$ cat src/rtl/preamble_detector_pkg.sv
// preamble_detector_pkg: shared BLE PHY types and framing constants
package preamble_detector_pkg;
  typedef enum logic [1:0] {PHY_1M = 2'd0, PHY_2M = 2'd1, PHY_CODED = 2'd2} ble_phy_t;
  localparam logic [7:0] BlePreamble1M = 8'hAA;
  localparam logic [15:0] BlePreamble2M = 16'hAAAA;
  localparam int BleHeaderBits = 16;
  localparam int BleCrcBits = 24;
  localparam int BlePduCntW = 12;
endpackage

$ cat src/rtl/preamble_detector_aa_correlator.sv
// aa_correlator: combinational preamble + access-address match over the hunt window (option: PREAMBLE_DETECTOR_TOLERANCE_EN)
import preamble_detector_pkg::*;
module aa_correlator #(
  parameter int AA_MAX_ERRORS = 1
) (
  input  logic [47:0] i_window,
  input  logic [31:0] i_aa,
  input  ble_phy_t    i_phy,
  input  logic [5:0]  i_fill,
  output logic        o_hit
);
  logic [7:0]  w_pre_1m;
  logic [15:0] w_pre_2m;
  logic        w_full;
  logic        w_pre_ok;
  logic        w_aa_ok;
  // preamble alternates so that its first air bit equals the AA LSB; coded PHY never matches
  always_comb begin
    w_pre_1m = i_aa[0] ? ~BlePreamble1M : BlePreamble1M;
    w_pre_2m = i_aa[0] ? ~BlePreamble2M : BlePreamble2M;
    w_full = (i_phy == PHY_1M) ? (i_fill >= 6'd40) : (i_phy == PHY_2M) ? (i_fill >= 6'd48) : 1'b0;
    w_pre_ok = (i_phy == PHY_2M) ? (i_window[15:0] == w_pre_2m) : (i_window[15:8] == w_pre_1m);
  end
`ifdef PREAMBLE_DETECTOR_TOLERANCE_EN
  logic [31:0] w_diff;
  logic [5:0]  w_errs;
  // count AA bit errors; the sum collapses into an adder tree
  always_comb begin
    w_diff = i_window[47:16] ^ i_aa;
    w_errs = '0;
    for (int k = 0; k < 32; k++) w_errs = w_errs + {5'd0, w_diff[k]};
  end
  assign w_aa_ok = int'(w_errs) <= AA_MAX_ERRORS;
`else
  assign w_aa_ok = i_window[47:16] == i_aa;
`endif
  assign o_hit = w_full & w_pre_ok & w_aa_ok;
endmodule

$ cat src/rtl/preamble_detector.sv
// preamble_detector: hunts preamble+access address in a 1-bit stream, then forwards header/payload/CRC with tlast
import preamble_detector_pkg::*;
module preamble_detector #(
  parameter int AA_MAX_ERRORS = 1
) (
  input  logic        aclk,
  input  logic        areset,
  input  logic        restart,
  input  ble_phy_t    phy,
  input  logic [31:0] access_address,
  input  logic        input_tdata,
  input  logic        input_tvalid,
  output logic        input_tready,
  output logic        output_tdata,
  output logic        output_tvalid,
  input  logic        output_tready,
  output logic        output_tlast,
  output logic        aa_match
);
  localparam logic [1:0] IDLE = 2'd0, HUNT = 2'd1, HEADER = 2'd2, PAYLOAD = 2'd3;
  logic [1:0]            r_state;
  logic [47:0]           r_sr;
  logic [5:0]            r_fill;
  ble_phy_t              r_phy;
  logic [31:0]           r_aa;
  logic [BlePduCntW-1:0] r_cnt;
  logic [BlePduCntW-1:0] r_total;
  logic [6:0]            r_len;
  logic                  r_tdata;
  logic                  r_tvalid;
  logic                  r_tlast;
  logic                  r_match;
  logic [47:0]           w_sr_next;
  logic [5:0]            w_fill_next;
  logic                  w_fwd;
  logic                  w_acc;
  logic                  w_out_acc;
  logic                  w_hit;
  logic [BlePduCntW-1:0] w_total;
  // handshakes, next window, and frame length (len MSB is the bit arriving now)
  always_comb begin
    w_sr_next = {input_tdata, r_sr[47:1]};
    w_fill_next = (r_fill == 6'd48) ? r_fill : r_fill + 6'd1;
    w_fwd = (r_state == HEADER) | (r_state == PAYLOAD);
    input_tready = (r_state == HUNT) | (w_fwd & (~r_tvalid | output_tready) & ~r_tlast);
    w_acc = input_tvalid & input_tready;
    w_out_acc = r_tvalid & output_tready;
    w_total = BlePduCntW'(BleHeaderBits + BleCrcBits) + {1'b0, input_tdata, r_len, 3'd0};
  end
  aa_correlator #(.AA_MAX_ERRORS(AA_MAX_ERRORS)) u_corr (
    .i_window(w_sr_next),
    .i_aa(r_aa),
    .i_phy(r_phy),
    .i_fill(w_fill_next),
    .o_hit(w_hit)
  );
  // hunt, then forward bits with a one-deep output register; restart overrides everything
  always_ff @(posedge aclk or posedge areset) begin
    if (areset) begin
      r_state <= IDLE;
      r_sr <= '0;
      r_fill <= '0;
      r_phy <= PHY_1M;
      r_aa <= '0;
      r_cnt <= '0;
      r_total <= '0;
      r_len <= '0;
      r_tdata <= 1'b0;
      r_tvalid <= 1'b0;
      r_tlast <= 1'b0;
      r_match <= 1'b0;
    end else if (restart) begin
      r_state <= HUNT;
      r_phy <= phy;
      r_aa <= access_address;
      r_sr <= '0;
      r_fill <= '0;
      r_tvalid <= 1'b0;
      r_tlast <= 1'b0;
      r_match <= 1'b0;
    end else begin
      r_match <= 1'b0;
      if (r_state == HUNT && w_acc) begin
        r_sr <= w_sr_next;
        r_fill <= w_fill_next;
        if (w_hit) begin
          r_state <= HEADER;
          r_match <= 1'b1;
          r_cnt <= '0;
        end
      end
      if (w_fwd) begin
        if (w_out_acc) r_tvalid <= 1'b0;
        if (w_out_acc && r_tlast) begin
          r_tlast <= 1'b0;
          r_state <= IDLE;
        end
        if (w_acc) begin
          r_tdata <= input_tdata;
          r_tvalid <= 1'b1;
          r_cnt <= r_cnt + 1'b1;
          r_tlast <= (r_state == PAYLOAD) && (r_cnt == r_total - 1'b1);
          if (r_state == HEADER && r_cnt[3] && r_cnt[2:0] != 3'd7) r_len <= {input_tdata, r_len[6:1]};
          if (r_state == HEADER && r_cnt == BlePduCntW'(BleHeaderBits - 1)) begin
            r_total <= w_total;
            r_state <= PAYLOAD;
          end
        end
      end
    end
  end
  assign output_tdata = r_tdata;
  assign output_tvalid = r_tvalid;
  assign output_tlast = r_tlast;
  assign aa_match = r_match;
endmodule

$ cat config.mk
export PLATFORM = asap7
export DESIGN_NAME = preamble_detector
export DESIGN_NICKNAME = d
export VERILOG_FILES = /design/src/rtl/preamble_detector_pkg.sv /design/src/rtl/preamble_detector_aa_correlator.sv /design/src/rtl/preamble_detector.sv
export SDC_FILE = /design/constraint.sdc
export NUM_CORES = 1
export LEC_CHECK = 0
export BUFFER_PORTS_ARGS = -buffer_cell BUFx4_ASAP7_75t_R
export CAP_MARGIN = 5
export CELL_PAD_IN_SITES_DETAIL_PLACEMENT = 0
export CELL_PAD_IN_SITES_GLOBAL_PLACEMENT = 1
export CORE_ASPECT_RATIO = 1.75
export CORE_MARGIN = 1
export CORE_UTILIZATION = 38
export CORNER = BC
export CTS_BUF_LIST = BUFx2_ASAP7_75t_R BUFx4_ASAP7_75t_R BUFx8_ASAP7_75t_R
export DETAILED_ROUTE_END_ITERATION = 6
export GPL_TIMING_DRIVEN = 0
export HOLD_SLACK_MARGIN = 15.0
export MAX_ROUTING_LAYER = M5
export PLACE_DENSITY_LB_ADDON = 0.1
export REMOVE_ABC_BUFFERS = 1
export SYNTH_ARGS = -nofsm -noshare
export SYNTH_HDL_FRONTEND = slang
export SYNTH_SLANG_ARGS = --single-unit
$ cat constraint.sdc
# times in ps, capacitances in fF
create_clock -name aclk -period 320 [get_ports aclk]
set_clock_uncertainty 5 [all_clocks]
set_input_delay 32 -clock aclk [delete_from_list [all_inputs] [get_ports aclk]]
set_output_delay 32 -clock aclk [all_outputs]
set_load 1 [all_outputs]
==> results of run 1 <==
==> routing by layer <==
| layer | vias up | track usage (%) | routed length, um |
|---|---|---|---|
| M1 | 2687 | - | - |
| M2 | 3995 | 15.6 | 715 |
| M3 | 211 | 20.4 | 1280 |
| M4 | 40 | 2.06 | 94 |
| M5 | 0 | 2.57 | 51 |
| M6 | 0 | - | 0 |
| M7 | - | - | 0 |
==> placed cells by master (no fill, tap or decap), types with 15 or more instances in the layout <==
cell type | netlist | final
TIEHIx1 | 1 | 121
NAND2x1 | 99 | 99
NOR2x1 | 15 | 15
DFFASRHQNx1 | 121 | 121
OA211x2 | 54 | 54
BUFx8 | 0 | 18
OA21x2 | 50 | 50
OR4x1 | 20 | 19
XOR2x2 | 24 | 24
OR5x1 | 15 | 15
BUFx4 | 0 | 45
INVx1 | 79 | 77
OR3x1 | 23 | 22
BUFx2 | 30 | 114
AO22x1 | 16 | 16
AND3x1 | 17 | 17
==> logic make-up after synthesis <==
| logic type | after synthesis | synth area share [%] |
|---|---|---|
| compound gates | 166 | 19.9 |
| xor+xnor | 38 | 6.28 |
| fa+ha+maj | 1 | 0.135 |
| buf+inv | 111 | 6.12 |
| flops | 121 | 47.3 |
| other cells | 1 | 0.0451 |
| simple gates | 214 | 20.3 |
==> state kept, by name, indices dropped and copies added, names as in the netlist <==
signal and count:
r_cnt 12, r_state 2, r_phy 2, r_len 7, r_aa 32, output_tvalid 1, r_total 9, r_sr 47
r_fill 6, aa_match 1, output_tdata 1, output_tlast 1
==> critical path: stages (launching register included) <==
cell	delay, ps
DFFASRHQNx1	51
INVx1	15
OR3x4	40
BUFx16f	20
BUFx16f	26
OR5x1	31
OR4x1	27
OR5x1	39
AO21x1	19
==> cell type report <==
class	instances	area (um^2)	area share [%]
inverter	79	3.51	2.84
sequential	121	45.9	37.1
tap	154	4.49	3.64
clock inverter	13	0.933	0.755
clock buffer	19	3.25	2.63
tie	121	5.29	4.28
multi-input combinational	419	45.2	36.6
timing repair buffer	167	15.0	12.1
==> report_power, final <==
| part | switching, mW | internal [mW] |
|---|---|---|
| clock | 0.237 | 0.280 |
| combinational | 0.110 | 0.140 |
| sequential | 0.0426 | 0.467 |
==> stage by stage <==
stage	TNS (ps)	power, mW	hold slack, ps	std cells
global placement	-17292	0.746	36.1	938
floorplan	-3910	0.693	21.0	740
detailed placement	-1.76	0.731	37.1	944
CTS	0	1.29	15.0	1088
finish	0	1.28	16.4	1093
global route	0	1.32	16.1	1093
==> what timing repair did <==
action,4_1_cts,5_1_grt
pin swaps,0,1
hold buffers,112,2
resized for setup,2,0
setup buffers,0,3
hold endpoints to repair,72,2
endpoints found under the setup margin,7,10
gates cloned,0,0
==> worst max-delay path by stage <==
| stage | end | slack (ps) | start |
|---|---|---|---|
| floorplan | r_cnt[0]$_DFFE_PP0N_ | -98 | r_state[1]$_DFF_PP0_ |
| global placement | r_cnt[0]$_DFFE_PP0N_ | -167 | r_state[1]$_DFF_PP0_ |
| detailed placement | r_cnt[0]$_DFFE_PP0N_ | -2 | r_state[1]$_DFF_PP0_ |
| CTS | r_cnt[7]$_DFFE_PP0N_ | 4 | r_state[1]$_DFF_PP0_ |
| global route | r_cnt[7]$_DFFE_PP0N_ | 13 | r_state[1]$_DFF_PP0_ |
| finish | r_cnt[7]$_DFFE_PP0N_ | 27 | r_state[1]$_DFF_PP0_ |
==> metrics.md, run 1 <==
| Metric | Value |
|---|---|
| Outcome | finished, final reports clean |
| Leak pwr | 64.5 nW |
| FF+latch count, synth | 121 |
| N_diodes | 0 |
| Cells after synthesis | 652 |
| Crit path kind | reg2reg |
| YS warnings | 1 |
| Worst-Skew Late Latency | 60 ps |
| Reg2Reg Depth | 8 |
| Max cap viols | 0 |
| Ys async rst share | 100% |
| Finish-stage setup viols | 0 |
| Synthesized area | 97.0 um^2 |
| Die Area | 326 um^2 |
| First-pass GRT wire length | 3440 um |
| Via count | 6933 |
| Fmax | 3410 MHz |
| Gr usage total | 11.1% |
| Total grt overflow | 0 |
| Routability cong. | 0.584 |
| Synth cell count leaders | DFFASRHQNx1, NAND2x1, INVx1, OA211x2, OA21x2 |
| DPL Wire Length | 1540 um |
| Final antenna-violating net count | 0 |
| Starting Density | 38.7% |
| Slew HR | 40.3% |
| Tmin final | 293 ps |
| Place WS | -1.76 ps |
| Vias per Instance | 6.34 |
| Clk pin slew, worst setup/hold paths | 12 ps |
| VDD IR max | 3.34 mV |
| Final-stage net count | 966 |
| Cell with the most instances after synthesis | DFFASRHQNx1 |
| Longest Clk Path Bufs | 2 |
| DRC | 0 |
| Pins Over Slew Limit | 0 |
| Most used DFF post-synth | DFFASRHQNx1 |
| Top-area cell type share of the netlist area | 47.3% |
| Share of cells above drive strength 1 | 39.5% |
| Fillers | 1278 |
| Netlist cell types | 32 |
| Biggest area consumer among synthesized cells | DFFASRHQNx1 |
| Top Ports | 45 |
| Worst r2r src | r_state[1]$_DFF_PP0_ |
| Die Y | 23.1 um |
| Hold Path Class | in2async |
| Iter 0 DRT Violations | 201 |
| Worst Path Arrival | 340 ps |
| Setup WS post-layout | 26.6 ps |
| Site row count | 77 |
| Layout Utilization | 49.3% |
| Mapped Avg Cell Area | 0.149 um^2 |
| Worst reg2reg path endpoint | r_cnt[7]$_DFFE_PP0N_ |
| Layout area overhead | 27.4% |
| FF-to-FF setup slack | 27 ps |
| Largest net degree at the start of global routing | 54 |
| Critical path endpoint category | flop |
| Sequential area share after synthesis | 47.3% |
| Placed cell area | 111 um^2 |
| Power Density | 10300 mW/mm^2 |
| First-pass DRT Iterations | 3 |
| Final wirelength | 2140 um |
| RSZ-0062 raised after global routing | false |
| Root Buffer | BUFx4 |
| CTS buffer count | 17 |
| Area of the core | 250 um^2 |
| Clock Sinks | 121 |
| Critical Path RT | 367 ps |
| DR WL/cell | 1.96 um |
| Worst-Margin Slew | 191 ps |
| TritonCTS clock tree | built |
| Synth area leaders | DFFASRHQNx1, NAND2x1, OA211x2 |
| Vias in the first global route | 6726 |
| Tcrit/Tclk final | 91.7% |
| CP startpoint kind | flop |
| Final Instance Area | 124 um^2 |
| Width of the die | 14.1 um |
| Crit-path max FO | 33 |
| Final hold vios | 0 |
| H-tree Lvls | 4 |
| Number of port buffers | 44 |
(Power assumes the default switching activity.)
==> inputs of run 2 (changes only) <==
--- a/config.mk
+++ b/config.mk
@@ -7,8 +7,8 @@
 export LEC_CHECK = 0
 export BUFFER_PORTS_ARGS = -buffer_cell BUFx4_ASAP7_75t_R
 export CAP_MARGIN = 5
-export CELL_PAD_IN_SITES_DETAIL_PLACEMENT = 0
-export CELL_PAD_IN_SITES_GLOBAL_PLACEMENT = 1
+export CELL_PAD_IN_SITES_DETAIL_PLACEMENT = 1
+export CELL_PAD_IN_SITES_GLOBAL_PLACEMENT = 2
 export CORE_ASPECT_RATIO = 1.75
 export CORE_MARGIN = 1
 export CORE_UTILIZATION = 38
==> run 2 against run 1 <==
Effect of this change:
- flip-flop and latch count unchanged
- sequential power about the same
- cell count down 0.37%
- clock power up 3%
- routed wire length up 7.3%
- via count up 0.48%
- largest power group unchanged
- highest routed layer unchanged
==> metrics.md, run 2 (synthesized netlist as in run 1, its figures left out) <==
| Metric | Value |
|---|---|
| Outcome | finished, final reports clean |
| Max reg flops | 47 |
| Layout area overhead | 27.0% |
| Slew HR | 38.9% |
| Share of cells above drive strength 1 | 39.3% |
| Number of port buffers | 44 |
| First-pass GRT wire length | 3650 um |
| Hold Path Class | in2reg |
| Max cap viols | 0 |
| First-pass DRT Iterations | 4 |
| H-tree Lvls | 4 |
| N_diodes | 0 |
| Gr usage total | 11.8% |
| Root Buffer | BUFx4 |
| Worst Path Arrival | 335 ps |
| Largest regs | r_sr (47), r_aa (32), r_cnt (12) |
| Die Area | 326 um^2 |
| Final wirelength | 2300 um |
| VDD IR max | 3.07 mV |
| Most frequent cells in the layout | DFFASRHQNx1, TIEHIx1, BUFx2, NAND2x1, INVx1 |
| TritonCTS clock tree | built |
| M3 usage | 22.4% |
| Tcrit/Tclk final | 93.0% |
| Total grt overflow | 0 |
| Iter 0 DRT Violations | 135 |
| Multi-input combinational cell area | 45.2 um^2 |
| Critical Path RT | 357 ps |
| Finish-stage setup viols | 0 |
| Crit path from | r_state[1]$_DFF_PP0_ |
| Power Density | 10500 mW/mm^2 |
| M2 usage | 16.3% |
| Leak pwr | 64.2 nW |
| Site row count | 77 |
| Final hold vios | 0 |
| Vias per Instance | 6.40 |
| RSZ-0062 raised after global routing | false |
| DR WL/cell | 2.11 um |
| Largest Register | r_sr |
| Setup WS post-layout | 22.5 ps |
| Starting Density | 38.7% |
| Width of the die | 14.1 um |
| Largest net degree at the start of global routing | 55 |
| Worst-Skew Late Latency | 59 ps |
| GRT Max-Usage Layer | M3 |
| Setup total negative slack | 0 ps |
| DRC | 0 |
| Crit-path max FO | 43 |
| Via count | 6966 |
| Tmin final | 298 ps |
| Top Ports | 45 |
| Pins Over Slew Limit | 0 |
| Die Y | 23.1 um |
| Final antenna-violating net count | 0 |
| Longest Clk Path Bufs | 2 |
| Worst r2r src | r_state[1]$_DFF_PP0_ |
| Final-stage net count | 963 |
| Fmax | 3360 MHz |
| Vias in the first global route | 7103 |
| M4 usage | 2.10% |
| Critical path endpoint category | flop |
| DPL Wire Length | 1620 um |
| Crit path kind | reg2reg |
| CP startpoint kind | flop |
| Routability cong. | 0.577 |
| Place WS | -4.44 ps |
| Clk pin slew, worst setup/hold paths | 12 ps |
| Fillers | 1657 |
| Worst-Margin Slew | 196 ps |
| CTS buffer count | 17 |
| Hold Crit Start | input_tvalid |
| Clock Sinks | 121 |
| Reg area | 45.9 um^2 |
| Area of the core | 250 um^2 |
==> run 2: cell count changes in the layout (fill, tap and decap cells not counted) <==
cell,change
BUFx8,+2
BUFx2,+2
INVx5,+1
INVx4,-3
INVx3,-4
INVx2,+1
BUFx3,-2
BUFx16f,-1
==> run 2: layout make-up <==
class	instances	share of cell area, %
Clock buffer	23	3.04
Clock inverter	8	0.438
Inverter	79	2.85
Multi-Input combinational cell	419	36.7
Sequential cell	121	37.2
Tap cell	154	3.65
Tie cell	121	4.30
Timing Repair Buffer	164	11.8
==> run 2: per-layer routing <==
layer	up-vias	wire, um
M1	2680	-
M2	4074	766
M3	175	1410
M4	37	75
M5	0	48
M6	0	0
M7	-	0
==> run 2: path summary, 6_finish.rpt <==
kind | to | slack, ps | depth (start not counted)
worst max-delay path | aa_match$_DFF_PP0_ | 22 | 7
worst min-delay path | output_tvalid$_DFFE_PP0P_ | 19 | 4
worst max register to register | aa_match$_DFF_PP0_ | 22 | 7
worst min register to register | r_total[11]$_DFFE_PP0P_ | 36 | 1
max in group asynchronous | r_sr[13]$_DFFE_PP0P_ | 176 | 7
min in group asynchronous | r_cnt[0]$_DFFE_PP0N_ | 25 | 5
==> run 2: worst max-delay path, stage by stage (launching register included) <==
cell and delay [ps]:
DFFASRHQNx1 45, INVx1 14, OR3x4 54, BUFx16f 35
OR5x1 32, OR4x1 27, OR5x1 39, INVx1 10
==> run 2: power breakdown <==
| part | switching, mW | internal (mW) |
|---|---|---|
| registers | 0.0428 | 0.467 |
| clock network | 0.226 | 0.308 |
| logic | 0.112 | 0.139 |
==> run 2: what timing repair did <==
item                       4_1_cts  5_1_grt
gates cloned                     0        0
resized for setup                1        1
hold buffers                   113        1
setup endpoints to repair        8       14
hold endpoints to repair        92        1
setup buffers                    0        1
==> run 2: per-stage QoR <==
step	total power, mW	cell area, um^2	instances	hold WS [ps]	util (%)
after floorplan	0.693	99.8	740	21.0	-
after global placement	0.747	109	938	36.4	43.4
after detailed placement	0.732	110	943	37.0	44.1
after CTS	1.30	123	1087	15.5	49.1
after global routing	1.34	123	1089	17.6	49.2
final	1.29	123	1089	18.8	49.2
